File: src/rtl/coherence_bus_arbiter_if.sv
// Bus bundle between coherence_bus_arbiter and the two cache controllers plus memory.
// master = arbiter side, slave = caches/memory side.
interface coherence_bus_arbiter_if #(
   parameter int unsigned ADDR_W = 3,
   parameter int unsigned DATA_W = 8
);
   logic [1:0]        req;
   logic [1:0]        op0;
   logic [1:0]        op1;
   logic [ADDR_W-1:0] addr0;
   logic [ADDR_W-1:0] addr1;
   logic [1:0]        grant;
   logic [1:0]        done;
   logic [DATA_W-1:0] rdata;
   logic [1:0]        snp_valid;
   logic [1:0]        snp_op;
   logic [ADDR_W-1:0] snp_addr;
   logic [1:0]        snp_ack;
   logic [1:0]        snp_wb;
   logic [DATA_W-1:0] snp_wdata;
   logic [ADDR_W-1:0] mem_addr;
   logic              mem_we;
   logic [DATA_W-1:0] mem_wdata;
   logic [DATA_W-1:0] mem_rdata;
   logic              abort_mem;
   logic              busy;
   logic              timeout_err;

   modport master (
      input  req, op0, op1, addr0, addr1, snp_ack, snp_wb, snp_wdata, mem_rdata,
      output grant, done, rdata, snp_valid, snp_op, snp_addr, mem_addr, mem_we, mem_wdata,
             abort_mem, busy, timeout_err
   );

   modport slave (
      output req, op0, op1, addr0, addr1, snp_ack, snp_wb, snp_wdata, mem_rdata,
      input  grant, done, rdata, snp_valid, snp_op, snp_addr, mem_addr, mem_we, mem_wdata,
             abort_mem, busy, timeout_err
   );
endinterface

File: src/rtl/coherence_bus_arbiter.sv
// Two-cache MSI snooping-bus arbiter: grants the bus, broadcasts the snoop, handles write-back.
// Optional snoop-ack timeout is enabled by defining COH_ARB_SNOOP_TIMEOUT_EN.
module coherence_bus_arbiter #(
   parameter int unsigned ADDR_W  = 3,
   parameter int unsigned DATA_W  = 8,
   parameter int unsigned TIMEOUT = 15
) (
   input logic                     clock,
   input logic                     reset,
   coherence_bus_arbiter_if.master bus
);

   typedef enum logic [2:0] {
      StIdle,
      StSnoop,
      StWb,
      StMemRd,
      StMemWait,
      StDone
   } state_e;

   localparam logic [1:0] OpInv = 2'b11;

   state_e            state_q, state_d;
   logic              owner_q, owner_d;
   logic              last_owner_q, last_owner_d;
   logic [1:0]        op_q, op_d;
   logic [ADDR_W-1:0] addr_q, addr_d;
   logic [DATA_W-1:0] wdata_q, wdata_d;
   logic [DATA_W-1:0] rdata_q, rdata_d;
   logic              timeout_err_q, timeout_err_d;

   logic       valid0, valid1;
   logic       other;
   logic       ack, ack_wb;
   logic       snoop_go;
   logic       timed_out;
   logic [1:0] owner_oh;
   logic [1:0] other_oh;

   assign valid0   = bus.req[0] & (bus.op0 != 2'b00);
   assign valid1   = bus.req[1] & (bus.op1 != 2'b00);
   assign other    = ~owner_q;
   assign owner_oh = owner_q ? 2'b10 : 2'b01;
   assign other_oh = owner_q ? 2'b01 : 2'b10;
   // Only the non-owner's response counts; an ack from the owner is ignored.
   assign ack      = bus.snp_ack[other];
   assign ack_wb   = bus.snp_wb[other];

`ifdef COH_ARB_SNOOP_TIMEOUT_EN
   localparam int unsigned CntW = $clog2(TIMEOUT + 1);

   logic [CntW-1:0] cnt_q, cnt_d;
   logic            expired;

   assign expired   = (state_q == StSnoop) && (cnt_q == CntW'(TIMEOUT - 1));
   assign timed_out = expired & ~ack;
   assign snoop_go  = ack | expired;

   always_comb begin
      cnt_d = '0;
      if (state_q == StSnoop) cnt_d = cnt_q + CntW'(1);
   end

   always_ff @(posedge clock) begin
      if (reset) cnt_q <= '0;
      else       cnt_q <= cnt_d;
   end
`else
   logic [31:0] unused_timeout;

   assign unused_timeout = 32'(TIMEOUT);
   assign timed_out      = 1'b0;
   assign snoop_go       = ack;
`endif

   always_comb begin
      state_d       = state_q;
      owner_d       = owner_q;
      last_owner_d  = last_owner_q;
      op_d          = op_q;
      addr_d        = addr_q;
      wdata_d       = wdata_q;
      rdata_d       = rdata_q;
      timeout_err_d = timeout_err_q;
      case (state_q)
         StIdle: begin
            if (valid0 | valid1) begin
               owner_d = (valid0 & valid1) ? ~last_owner_q : valid1;
               op_d    = owner_d ? bus.op1 : bus.op0;
               addr_d  = owner_d ? bus.addr1 : bus.addr0;
               state_d = StSnoop;
            end
         end
         StSnoop: begin
            if (snoop_go) begin
               timeout_err_d = timeout_err_q | timed_out;
               if (ack && ack_wb) begin
                  wdata_d = bus.snp_wdata;
                  state_d = StWb;
               end else if (op_q == OpInv) begin
                  state_d = StDone;
               end else begin
                  state_d = StMemRd;
               end
            end
         end
         StWb: begin
            rdata_d = wdata_q;
            state_d = StDone;
         end
         StMemRd:   state_d = StMemWait;
         StMemWait: begin
            rdata_d = bus.mem_rdata;
            state_d = StDone;
         end
         StDone: begin
            last_owner_d = owner_q;
            state_d      = StIdle;
         end
         default: state_d = StIdle;
      endcase
   end

   always_comb begin
      bus.grant       = 2'b00;
      bus.done        = 2'b00;
      bus.snp_valid   = 2'b00;
      bus.mem_addr    = '0;
      bus.mem_we      = 1'b0;
      bus.abort_mem   = 1'b0;
      bus.busy        = (state_q != StIdle);
      bus.rdata       = rdata_q;
      bus.snp_op      = op_q;
      bus.snp_addr    = addr_q;
      bus.mem_wdata   = wdata_q;
      bus.timeout_err = timeout_err_q;
      if (state_q != StIdle) bus.grant = owner_oh;
      case (state_q)
         StSnoop: bus.snp_valid = other_oh;
         StWb: begin
            bus.mem_we    = 1'b1;
            bus.mem_addr  = addr_q;
            bus.abort_mem = 1'b1;
         end
         StMemRd: bus.mem_addr = addr_q;
         StDone:  bus.done     = owner_oh;
         default: ;
      endcase
   end

   always_ff @(posedge clock) begin
      if (reset) begin
         state_q       <= StIdle;
         owner_q       <= 1'b0;
         last_owner_q  <= 1'b1;
         op_q          <= 2'b00;
         addr_q        <= '0;
         wdata_q       <= '0;
         rdata_q       <= '0;
         timeout_err_q <= 1'b0;
      end else begin
         state_q       <= state_d;
         owner_q       <= owner_d;
         last_owner_q  <= last_owner_d;
         op_q          <= op_d;
         addr_q        <= addr_d;
         wdata_q       <= wdata_d;
         rdata_q       <= rdata_d;
         timeout_err_q <= timeout_err_d;
      end
   end

endmodule

File: src/flat_wrapper.sv
// flat-port wrapper written by rule: the top's interface ports become plain ports
module coherence_bus_arbiter_flat 
#(
   parameter int unsigned ADDR_W  = 3,
   parameter int unsigned DATA_W  = 8,
   parameter int unsigned TIMEOUT = 15
)
  (clock, reset, bus_req, bus_op0, bus_op1, bus_addr0, bus_addr1, bus_snp_ack, bus_snp_wb, bus_snp_wdata, bus_mem_rdata, bus_grant, bus_done, bus_rdata, bus_snp_valid, bus_snp_op, bus_snp_addr, bus_mem_addr, bus_mem_we, bus_mem_wdata, bus_abort_mem, bus_busy, bus_timeout_err);
  coherence_bus_arbiter_if #(.ADDR_W(ADDR_W), .DATA_W(DATA_W)) bus_i ();
  input logic clock;
  input logic reset;
  input wire logic [$bits(bus_i.req)-1:0] bus_req;
  input wire logic [$bits(bus_i.op0)-1:0] bus_op0;
  input wire logic [$bits(bus_i.op1)-1:0] bus_op1;
  input wire logic [$bits(bus_i.addr0)-1:0] bus_addr0;
  input wire logic [$bits(bus_i.addr1)-1:0] bus_addr1;
  input wire logic [$bits(bus_i.snp_ack)-1:0] bus_snp_ack;
  input wire logic [$bits(bus_i.snp_wb)-1:0] bus_snp_wb;
  input wire logic [$bits(bus_i.snp_wdata)-1:0] bus_snp_wdata;
  input wire logic [$bits(bus_i.mem_rdata)-1:0] bus_mem_rdata;
  output wire logic [$bits(bus_i.grant)-1:0] bus_grant;
  output wire logic [$bits(bus_i.done)-1:0] bus_done;
  output wire logic [$bits(bus_i.rdata)-1:0] bus_rdata;
  output wire logic [$bits(bus_i.snp_valid)-1:0] bus_snp_valid;
  output wire logic [$bits(bus_i.snp_op)-1:0] bus_snp_op;
  output wire logic [$bits(bus_i.snp_addr)-1:0] bus_snp_addr;
  output wire logic [$bits(bus_i.mem_addr)-1:0] bus_mem_addr;
  output wire logic [$bits(bus_i.mem_we)-1:0] bus_mem_we;
  output wire logic [$bits(bus_i.mem_wdata)-1:0] bus_mem_wdata;
  output wire logic [$bits(bus_i.abort_mem)-1:0] bus_abort_mem;
  output wire logic [$bits(bus_i.busy)-1:0] bus_busy;
  output wire logic [$bits(bus_i.timeout_err)-1:0] bus_timeout_err;
  assign bus_i.req = bus_req;
  assign bus_i.op0 = bus_op0;
  assign bus_i.op1 = bus_op1;
  assign bus_i.addr0 = bus_addr0;
  assign bus_i.addr1 = bus_addr1;
  assign bus_i.snp_ack = bus_snp_ack;
  assign bus_i.snp_wb = bus_snp_wb;
  assign bus_i.snp_wdata = bus_snp_wdata;
  assign bus_i.mem_rdata = bus_mem_rdata;
  assign bus_grant = bus_i.grant;
  assign bus_done = bus_i.done;
  assign bus_rdata = bus_i.rdata;
  assign bus_snp_valid = bus_i.snp_valid;
  assign bus_snp_op = bus_i.snp_op;
  assign bus_snp_addr = bus_i.snp_addr;
  assign bus_mem_addr = bus_i.mem_addr;
  assign bus_mem_we = bus_i.mem_we;
  assign bus_mem_wdata = bus_i.mem_wdata;
  assign bus_abort_mem = bus_i.abort_mem;
  assign bus_busy = bus_i.busy;
  assign bus_timeout_err = bus_i.timeout_err;
  coherence_bus_arbiter #(.ADDR_W(ADDR_W), .DATA_W(DATA_W), .TIMEOUT(TIMEOUT)) u_core (.clock(clock), .reset(reset), .bus(bus_i));
endmodule
File: config.mk
export PLATFORM = asap7
export DESIGN_NAME = coherence_bus_arbiter_flat
export DESIGN_NICKNAME = d
export VERILOG_FILES = /design/src/rtl/coherence_bus_arbiter_if.sv /design/src/rtl/coherence_bus_arbiter.sv /design/src/flat_wrapper.sv
export SDC_FILE = /design/constraint.sdc
export NUM_CORES = 1
export LEC_CHECK = 0
export BUFFER_PORTS_ARGS = -buffer_cell BUFx2_ASAP7_75t_R
export CORE_UTILIZATION = 46
export CORNER = TC
export CTS_BUF_LIST = BUFx8_ASAP7_75t_R
export CTS_CLUSTER_DIAMETER = 10
export CTS_CLUSTER_SIZE = 8
export DETAILED_ROUTE_END_ITERATION = 6
export GPL_ROUTABILITY_DRIVEN = 0
export GPL_TIMING_DRIVEN = 0
export MAX_ROUTING_LAYER = M5
export PLACE_DENSITY = 0.76
export SLEW_MARGIN = 20
export SYNTH_ARGS = -nofsm -noshare
export SYNTH_HDL_FRONTEND = slang
export SYNTH_SLANG_ARGS = --single-unit
File: constraint.sdc
# times in ps, capacitances in fF
create_clock -name clock -period 220 [get_ports clock]
set_input_delay 11 -clock clock [delete_from_list [all_inputs] [get_ports clock]]
set_output_delay 11 -clock clock [all_outputs]
set_load 1 [all_outputs]
Yosys cells after proc, flatten, opt, wreduce, memory -nomap -nowiden
Cells that the tools add are included.
{"block": "totals", "regBits": 26, "input_bits": 34, "word_cells": 53}
{"block": "classes", "n_mux": 20, "n_eq_ne": 8, "order_cmp": 1, "reduce_logical": 11, "n_bitwise": 6}
{"operator": "$mux W3", "count": 6}
{"operator": "$pmux W8 S2", "count": 1}
{"operator": "$mux W2", "count": 6}
{"operator": "$pmux W3 S4", "count": 1}
{"operator": "$eq A3 B2 Y1 const B", "count": 2}
{"operator": "$eq A3 B3 Y1 const B", "count": 2}
{"operator": "$mux W1", "count": 6}
{"operator": "$reduce_bool A2 Y1", "count": 3}
{"operator": "$ne A2 B1 Y1 const B", "count": 2}
{"operator": "$reduce_and A2 Y1", "count": 2}
{"operator": "$reduce_or A2 Y1", "count": 2}
{"operator": "$and A1 B1 Y1", "count": 3}
{"operator": "$eq A3 B1 Y1 const B", "count": 1}
{"operator": "$logic_not A3 Y1", "count": 1}
{"operator": "$reduce_and A3 Y1", "count": 1}
{"operator": "$reduce_bool A3 Y1", "count": 1}
{"operator": "$eq A2 B2 Y1 const B", "count": 1}
{"operator": "$lt A1 B2 Y1 const B", "count": 1}
{"operator": "$not A1 Y1", "count": 2}
{"operator": "$logic_and A1 B1 Y1", "count": 1}
{"operator": "$or A1 B1 Y1", "count": 1}

Depth between registers and ports, before layout
Gate-level depths: netlist of run 1.
{"block": "depth", "word_depth": 7, "ltp_mapped": 6, "depth_no_buf": 5}

Least setup slack after synthesis of run 1
Ideal clock, no wire load.
{"block": "synth_timing", "path_kind": "register to register", "from": "reg u_core.owner_q", "to": "reg u_core.wdata_q[0] (netlist: u_core.bus.mem_wdata[0])", "arrival_ps": 206.6, "path_slack_ps": -6.8, "n_path_buf": 1, "stages_incl_launch_ff": 6, "required_time_ps": 199.8, "setup_ps": 20.2, "path_cell_list": "DFFHQNx1 AND2x4 AO32x1 BUFx6f NAND2x2 OA211x2"}
{"block": "synth_between", "elab_chain_cells": 4}
{"item": "from (decl)", "line_no": "coherence_bus_arbiter.sv:25", "text": "logic owner_q, owner_d;"}
{"item": "from (signal assigned)", "line_no": "coherence_bus_arbiter.sv:164", "text": "owner_q <= owner_d;"}
{"item": "$mux W1, on equally long branches (2 in series)", "line_no": "coherence_bus_arbiter.sv:47, coherence_bus_arbiter.sv:48"}
{"item": "$logic_and A1 B1 Y1", "line_no": "coherence_bus_arbiter.sv:98", "text": "if (ack && ack_wb) begin"}
{"item": "$reduce_and A3 Y1 (no line) *"}
{"item": "to (signal assigned)", "line_no": "coherence_bus_arbiter.sv:168", "text": "wdata_q <= wdata_d;"}
{"item": "to (decl)", "line_no": "coherence_bus_arbiter.sv:29", "text": "logic [DATA_W-1:0] wdata_q, wdata_d;"}
Mark *: on every way between the ends. The rest lies on a longest branch, timed or not. The select of a mux whose other input is x is not followed.
A chain may end at the register's enable or synchronous reset.

Worst setup path in the final report of run 1
{"block": "layout_timing", "from": "reg u_core.state_q[2]", "to": "out bus_done[1]"}
{"block": "layout_between", "elab_chain_cells": 2}
{"item": "from (decl)", "line_no": "coherence_bus_arbiter.sv:24", "text": "state_e state_q, state_d;"}
{"item": "from (signal assigned)", "line_no": "coherence_bus_arbiter.sv:154", "text": "state_q <= StIdle;"}
{"item": "from (signal assigned)", "line_no": "coherence_bus_arbiter.sv:163", "text": "state_q <= state_d;"}
{"item": "$eq A3 B3 Y1", "line_no": "coherence_bus_arbiter.sv:139", "text": "case (state_q)"}
{"item": "$mux W2", "line_no": "coherence_bus_arbiter.sv:139"}
{"item": "to (decl)", "line_no": "flat_wrapper.sv:22", "text": "output wire logic [$bits(bus_i.done)-1:0] bus_done;"}
Every way passes these cells.

==> reports/metrics.yaml, run 1 <==
status:
  outcome: "finished with violations"
  violations: "negative setup slack"
setup_path:
  arrival_ps: 231
  cp.depth: 5
  crit_path_top_delay_cell: "DFFHQNx2"
  crit_required_ps: 209
  worstPathCellList: "BUFx6f -> BUFx12f -> OR3x1 -> NOR2x1 -> BUFx3"
  crit_type: "reg2out"
  crit_family: "flip-flops"
  path_buf_inv: 3
  r2r_end: "u_core.bus.snp_op[0]"
  crit_path_end: "bus_done[1]"
  start_kind: "flop"
  r2r_start: "u_core.state_q[2]"
  reg2regPathDepth: 7
  r2r_slack_ps: -7
  cp_slowest_stage_delay_ps: 73
  critPathMaxFanout: 3
  worstSetupStartpoint: "u_core.state_q[2]"
  end_kind: "output pin"
layout:
  seqCellArea_sq_um: 7.611
  syn_to_final_growth_pct: 52.22
  fillCellCount: 208
  utilization_pct: 74.33
  fin_nets: 308
  drive_gt1_share_pct: 56.78
  multiInputGateArea_sq_um: 11.53
  antenna_cells: 0
floorplanning:
  dieArea_sq_um: 77.69
  die_h_um: 8.814
  die-width_um: 8.814
  row_count: 24
  initial_core_util_pct: 48.83
  io_pins: 68
  coreArea_sq_um: 43.74
routing:
  finalWirelength_um: 531
  routed_via_density: 6.121
  firstDrtPassIters: 3
  drt-initial-drc-count: 37
  drc: 0
  ant_nets: 0
  num_vias: 1965
  wire_per_inst_um: 1.654
timing:
  final.period_utilization_pct: 110.0
  final-setup-viol-count: 26
  hold_violations: 0
  fin_crit_ps: 242.0
  setup_slack_ps: -21.96
  fmax_mhz: 4133
  slew_viol_final: 0
  rsz0062_at_grt: "true"
  worst_slew_pin_slew_ps: 70.44
  finClkSkew_ps: 1.984
  maxSlewHeadroom_pct: 77.99
  whs_ps: 0.7211
synthesis:
  synth_area_leaders: "DFFHQNx1, OA211x2, AO21x1, INVx1, NAND2x1"
  synth_cells: 171
  syn_avg_cell_area_sq_um: 0.1249
  synthArstFlopShare_pct: 0
  ys_warn_count: 1
  yosysSeqAreaShare_pct: 35.49
  syn_nets: 205
  yosys-top-cells-count: "DFFHQNx1, INVx1, OA211x2"
  synthFlopType: "DFFHQNx1"
  synth-seq-cells: 26
  synth_area_sq_um: 21.36
  synth_top_area_share_pct: 35.49
  yosysTopAreaCell: "DFFHQNx1"
  yosysUniqueCellTypes: 34
clocking:
  cts_tree: "done"
  cts_buffers: 3
  cts-htree-levels: 1
  clkTransAtPathRegs_ps: 19
  cts_root_buf: "BUFx8"
  clkSinkCount: 26
  clock_latency_ps: 47
  cts_buffer_depth: 2
power:
  power_uw: 441.5
  peakVddDrop_uv: 3897
  p_leak_nw: 35.84
  powerDensity_nw_per_um2: 13580
global_routing:
  grt_pass1_wl_um: 862
  gr-total-overflow: 0
  grt_pass1_vias: 1971
  grtUsageTotal_pct: 11.17
  grt_max_degree: 16
place:
  port_buffers: 65
  dp_hpwl_um: 375.7
min_path:
  hold_path.class: "in2reg"
job:
  drv_cap: 0
-- per-stage QoR --
step	worst slack (ps)	TNS, ps	area [sq um]	cells
3_5_place_dp	-21.87	-240.9	27.59	284
6_report	-21.96	-212.3	32.51	321
2_1_floorplan	-5.090	-41.46	21.45	171
3_3_place_gp	-22.31	-242.4	27.59	284
4_1_cts	-20.22	-135.4	31.55	317
5_1_grt	-25.85	-341.7	32.51	321
-- placed cells by master, fill, tap and decap left out, types with 7 or more instances in the layout --
cell,instances
NAND2x1,9
AND3x1,7
OA211x2,19
BUFx2,72
AO21x1,14
BUFx6f,15
BUFx3,19
OR3x1,7
INVx1,26
DFFHQNx1,24
-- worst reg2reg max path, stage delays in order (launching register included) --
cell      delay [ps]
DFFHQNx2          73
BUFx6f            28
BUFx6f            18
NAND3x2           14
AO21x2            25
BUFx6f            22
NAND2x1            8
OA211x2           35
-- cell families (layout without fill, tap and decap cells) --
logic type	Yosys count	count (layout)	synth area share [%]
buf+inv	40	142	11.40
flops	26	26	35.49
compound gates	58	58	31.88
simple gates	46	46	21.02
other cells	1	1	0.2048
-- flip-flops by register name, summed over array words and instances (netlist names) --
register              cells
u_core.bus.snp_addr       3
u_core.last_owner_q       1
u_core.state_q            3
u_core.bus.snp_op         2
u_core.bus.rdata          8
u_core.owner_q            1
u_core.bus.mem_wdata      8
-- what timing repair did --
action	in CTS	in global routing
hold endpoints to repair	15	0
pin swaps	5	2
gates cloned	1	1
endpoints found under the setup margin	24	31
setup buffers	14	3
hold buffers	14	0
resized for setup	30	15
-- report_power, final --
part	internal (mW)	switching (mW)	leakage, nW
clock	0.0486	0.0467	0.793
sequential	0.162	0.0105	5.88
combinational	0.0980	0.0755	29.2
-- layout make-up --
class,count,area share [%]
timing repair buffer,98,25.78
clock inverter,1,0.2242
multi-input combinational,104,35.47
tie,1,0.1345
clock buffer,3,1.614
tap,48,4.305
inverter,28,4.081
sequential,26,23.41
buffer,12,4.978
-- worst min-delay path by stage --
stage | from | endpoint | slack [ps] | depth (start not counted)
after floorplan | bus_mem_rdata[3] | u_core.bus.rdata[3] | 20 | 2
after global placement | bus_mem_rdata[3] | u_core.bus.rdata[3] | 38 | 3
after CTS | bus_mem_rdata[1] | u_core.bus.rdata[1] | 1 | 3
final | bus_mem_rdata[0] | u_core.bus.rdata[0] | 0.7 | 3
after global routing | bus_mem_rdata[1] | u_core.bus.rdata[1] | 1 | 3
after detailed placement | bus_mem_rdata[5] | u_core.bus.rdata[5] | 38 | 3
-- layer usage --
| metal | wire, um | global-route usage (%) | vias up |
|---|---|---|---|
| M1 | - | - | 796 |
| M2 | 200 | 17.83 | 1003 |
| M3 | 253 | 17.05 | 121 |
| M4 | 42 | 2.714 | 45 |
| M5 | 34 | 4.287 | 0 |
| M6 | 0 | - | 0 |
| M7 | 0 | - | - |
No activity file was read; power rests on OpenSTA's default activity.
==> inputs of run 2 (changes only) <==
- CELL_PAD_IN_SITES_DETAIL_PLACEMENT: unset -> 1
- CELL_PAD_IN_SITES_GLOBAL_PLACEMENT: unset -> 2
- CORE_UTILIZATION: 46 -> 26
- CTS_BUF_LIST: BUFx8_ASAP7_75t_R -> BUFx16f_ASAP7_75t_R
- CTS_CLUSTER_DIAMETER: 10 -> 30
- PLACE_DENSITY: 0.76 -> 0.73
==> run 2 against run 1 <==
The run still ends with negative setup slack unresolved. Combinational power decreased by 4%. Global-route usage decreased by 3.6 points. Hold slack improved by 1.5 ps. Wire length increased by 10%. Die area increased by 58%. Clock skew decreased by 0.11 ps. Largest cell class unchanged.
==> reports/metrics.yaml, run 2 (synthesized netlist as in run 1, its figures left out) <==
power:
  pwr-share-clk_pct: 30.6
  peakVddDrop_uv: 4220
  p_comb_share_pct: 33.9
  swShare_pct: 28.31
  p_switching_uw: 139.3
  p_int_uw: 352.7
  p_leak_nw: 33.92
  powerDensity_nw_per_um2: 15260
  pwr-share-seq_pct: 35.5
layout:
  syn_to_final_growth_pct: 50.99
  final_common_cell: "BUFx2"
  instances_no_fill: 330
  mostFrequentLayoutCells: "BUFx2, INVx1, DFFHQNx1, OA211x2, BUFx3"
  drive_gt1_share_pct: 56.06
  fin_nets: 299
  antenna_cells: 0
  utilization_pct: 40.14
clocking:
  cts-htree-levels: 1
  cts_buffer_depth: 2
  cts_buffers: 3
  clock_latency_ps: 38
  clkSinkCount: 26
  cts_root_buf: "BUFx16f"
  clkTransAtPathRegs_ps: 12
  cts_tree: "done"
min_path:
  hold_path.class: "in2reg"
floorplanning:
  io_pins: 68
  die-width_um: 11.06
  die_h_um: 11.06
  dieArea_sq_um: 122.4
  initial_core_util_pct: 26.58
  row_count: 33
  coreArea_sq_um: 80.35
routing:
  m3WireLength_um: 264
  num_vias: 1919
  drt-initial-drc-count: 30
  wire_per_inst_um: 1.773
  finalWirelength_um: 585
  routed_via_density: 5.815
  wl_m2_um: 259
  firstDrtPassIters: 2
  ant_nets: 0
  route.m4.wl_um: 31
  drc: 0
timing:
  fmax_mhz: 4430
  slew_viol_final: 0
  finalSetupTns_ps: -53.12
  maxSlewHeadroom_pct: 80.01
  final-setup-viol-count: 13
  hold_violations: 0
  rsz0062_at_grt: "true"
  setup_slack_ps: -5.728
  worst_slew_pin_slew_ps: 63.96
  fin_crit_ps: 225.7
  final.period_utilization_pct: 102.6
  finClkSkew_ps: 1.877
setup_path:
  crit_type: "reg2reg"
  cp_slowest_stage_delay_ps: 69
  worstPathCellList: "AND2x4 -> AO32x1 -> BUFx6f -> NAND2x2 -> OA211x2"
  critPathMaxFanout: 10
  crit_path_top_delay_cell: "DFFHQNx2"
  end_kind: "flop"
  arrival_ps: 251
  start_kind: "flop"
  crit_required_ps: 246
place:
  dp_hpwl_um: 434.2
  port_buffers: 65
  pre_cts_ws_ps: -26.73
  dpl.cell_count: 302
global_routing:
  gr-total-overflow: 0
  grt_max_degree: 16
  grtUsageTotal_pct: 7.524
  grt_pass1_vias: 1889
  grt_pass1_wl_um: 901
job:
  drv_cap: 0
status:
  violations: "negative setup slack"
  outcome: "finished with violations"
run 2: changes by cell type in the layout (fill, tap and decap cells not counted), moves of 2 or more:
cell / change
BUFx12f: -3
BUFx8: -3
BUFx2: -3
BUFx16f: +3
BUFx3: -2
run 2: cell type report:
class | instances | area [sq um]
flip-flops and latches | 26 | 7.611
clock inverters | 1 | 0.07290
multi-input cells | 104 | 11.59
fillers | 541 | 48.10
plain buffers | 12 | 1.502
well taps | 66 | 1.925
repair buffers | 89 | 7.173
tie cells | 1 | 0.04374
clock buffers | 3 | 0.9623
inverters | 28 | 1.371
run 2: worst max-delay path: cells and delay by family, from the launching register on:
| family | cells | cell delay (ps) |
|---|---|---|
| AND/OR/NAND/NOR | 2 | 48 |
| buffers and inverters | 1 | 27 |
| flip-flops | 1 | 69 |
| AO/OA/AOI/OAI | 2 | 69 |
run 2: per-stage QoR:
step | hold WS, ps | area (sq um) | total power [mW]
floorplan | 19.54 | 21.45 | 0.2735
global placement | 38.26 | 28.11 | 0.3141
detailed placement | 38.51 | 28.11 | 0.3144
CTS | 2.105 | 31.20 | 0.4831
global route | 3.753 | 32.25 | 0.5068
finish | 2.209 | 32.25 | 0.4920
run 2: per-layer routing:
layer	vias up	global-route usage [%]	part of all wire (%)
M2	1018	13.45	44
M6	0	-	0
M3	91	10.87	45
M5	0	2.526	4.8
M1	778	-	-
M4	32	1.445	5.3
M7	-	-	0
run 2: worst paths after layout:
| kind | startpoint | end | slack (ps) | cells past startpoint |
|---|---|---|---|---|
| worst max-delay path | u_core.owner_q | u_core.bus.mem_wdata[5] | -6 | 5 |
| worst min-delay path | reset | u_core.bus.rdata[5] | 2 | 2 |
| worst max register to register | u_core.owner_q | u_core.bus.mem_wdata[5] | -6 | 5 |
| worst min register to register | u_core.bus.rdata[3] | u_core.bus.rdata[3] | 67 | 2 |
run 2: power groups by stage:
stage                     Clock, mW  Combinational [mW]  Sequential (mW)
after CTS                     0.151               0.157            0.175
after global placement            0               0.135            0.179
after floorplan                   0              0.0956            0.178
after global routing          0.156               0.175            0.175
after detailed placement          0               0.135            0.179
final                         0.151               0.167            0.175
run 2: what timing repair did:
action,CTS,global route
endpoints found under the setup margin,23,23
cloned,1,1
setup buffers,10,7
resized for setup,23,11
hold buffers,5,0
pin swaps,3,3
endpoints found under the hold margin,5,0
==> inputs of run 3 (changes only) <==
- BUFFER_PORTS_ARGS: -buffer_cell BUFx2_ASAP7_75t_R -> unset
- CORE_UTILIZATION: 26 -> 33
- DONT_BUFFER_PORTS: unset -> 1
- SKIP_CTS_REPAIR_TIMING: unset -> 1
==> run 3 against run 2 <==
The flow finishes with violations (negative hold slack, negative setup slack). Global-route usage increased by 0.33 points. Fmax decreased by 1.6%. Register-to-register slack got worse by 4 ps. Via count decreased by 11%. Critical path type unchanged. Highest routed layer unchanged.
==> reports/metrics.yaml, run 3 (synthesized netlist as in run 1, its figures left out) <==
timing:
  final.period_utilization_pct: 104.3
  hold_violations: 1
  finClkSkew_ps: 2.175
  maxSlewHeadroom_pct: 80.79
  rsz0062_at_grt: "true"
  worst_slew_pin_slew_ps: 61.46
  slew_viol_final: 0
  fin_crit_ps: 229.4
  whs_ps: -0.5940
  final-setup-viol-count: 11
  fmax_mhz: 4360
  setup_slack_ps: -9.379
setup_path:
  crit_family: "flip-flops"
  crit_required_ps: 246
  crit_type: "reg2reg"
  end_kind: "flop"
  worstPathCellList: "AND2x4 -> AO32x1 -> BUFx6f -> NAND2x2 -> OA211x2"
  crit_path_top_delay_cell: "DFFHQNx2"
  path_buf_inv: 1
  cp_slowest_stage_delay_ps: 72
  arrival_ps: 256
  start_kind: "flop"
  critPathMaxFanout: 10
global_routing:
  grt_max_degree: 16
  grt_pass1_wl_um: 755
  grtUsageTotal_pct: 7.851
  gr-total-overflow: 0
  grt_pass1_vias: 1564
clocking:
  cts_buffers: 3
  clkSinkCount: 26
  clock_latency_ps: 38
  cts_tree: "done"
  cts_root_buf: "BUFx16f"
  cts_buffer_depth: 2
  cts-htree-levels: 1
  clkTransAtPathRegs_ps: 12
floorplanning:
  dieArea_sq_um: 100.9
  initial_core_util_pct: 34.13
  io_pins: 68
  row_count: 29
  coreArea_sq_um: 62.58
  die_h_um: 10.05
  die-width_um: 10.05
routing:
  firstDrtPassIters: 2
  wire_per_inst_um: 2.015
  finalWirelength_um: 526
  num_vias: 1711
  routed_via_density: 6.556
  drc: 0
  drt-initial-drc-count: 42
  ant_nets: 0
layout:
  syn_to_final_growth_pct: 25.12
  finalInstanceArea_sq_um: 26.73
  final_common_cell: "INVx1"
  mostFrequentLayoutCells: "INVx1, BUFx2, DFFHQNx1, OA211x2, AO21x1"
  drive_gt1_share_pct: 42.36
  antenna_cells: 0
  utilization_pct: 42.71
  fin_nets: 238
status:
  violations: "negative hold slack, negative setup slack"
  outcome: "finished with violations"
place:
  pre_cts_ws_ps: -25.84
  dpl-instance-area_sq_um: 23.14
  dp_hpwl_um: 404.4
  port_buffers: 0
power:
  powerDensity_nw_per_um2: 16820
  p_leak_nw: 25.32
  peakVddDrop_uv: 4600
min_path:
  hold_path.class: "in2reg"
job:
  drv_cap: 0
==> run 3: cell count changes in the layout (fill, tap and decap cells not counted), sizes merged <==
cell / delta
BUF: -61
==> run 3: per-stage QoR <==
step           setup TNS [ps]  power [mW]  cells
2_1_floorplan          -41.46      0.2735    171
3_3_place_gp           -218.9      0.2846    229
3_5_place_dp           -290.4      0.2860    229
4_1_cts                -308.7      0.4337    233
5_1_grt                -159.4      0.4622    261
6_report               -77.65      0.4495    261
==> run 3: cell type report <==
| class | count | area (sq um) |
|---|---|---|
| Tap cell | 58 | 1.691 |
| Fill cell | 411 | 35.85 |
| Multi-Input combinational cell | 104 | 11.42 |
| Tie cell | 1 | 0.04374 |
| Inverter | 28 | 1.371 |
| Clock buffer | 3 | 0.9623 |
| Timing Repair Buffer | 29 | 2.245 |
| Buffer | 11 | 1.312 |
| Clock inverter | 1 | 0.07290 |
| Sequential cell | 26 | 7.611 |
==> run 3: metal layers <==
| layer | routed length, um | track usage (%) |
|---|---|---|
| M6 | 0 | - |
| M7 | 0 | - |
| M3 | 246 | 11.72 |
| M4 | 35 | 1.796 |
| M2 | 195 | 12.20 |
| M5 | 48 | 3.872 |
==> run 3: worst paths after layout <==
kind,from,endpoint,slack (ps),cells after the start
worst max-delay path,u_core.owner_q,u_core.bus.mem_wdata[2],-9,5
worst min-delay path,bus_mem_rdata[5],u_core.bus.rdata[5],-0.6,3
worst max register to register,u_core.owner_q,u_core.bus.mem_wdata[2],-9,5
worst min register to register,u_core.bus.rdata[3],u_core.bus.rdata[3],66,2
==> run 3: where the power goes <==
group	internal (mW)	leakage, nW	switching (mW)
Combinational	0.0617	17.8	0.0628
Sequential	0.164	5.88	0.0109
Clock	0.0965	1.61	0.0536
Total	0.322	25.3	0.127
==> run 3: worst min-delay path, cell delays in order <==
cell and delay (ps):
BUFx2 16, AOI22x1 11, AOI21x1 10
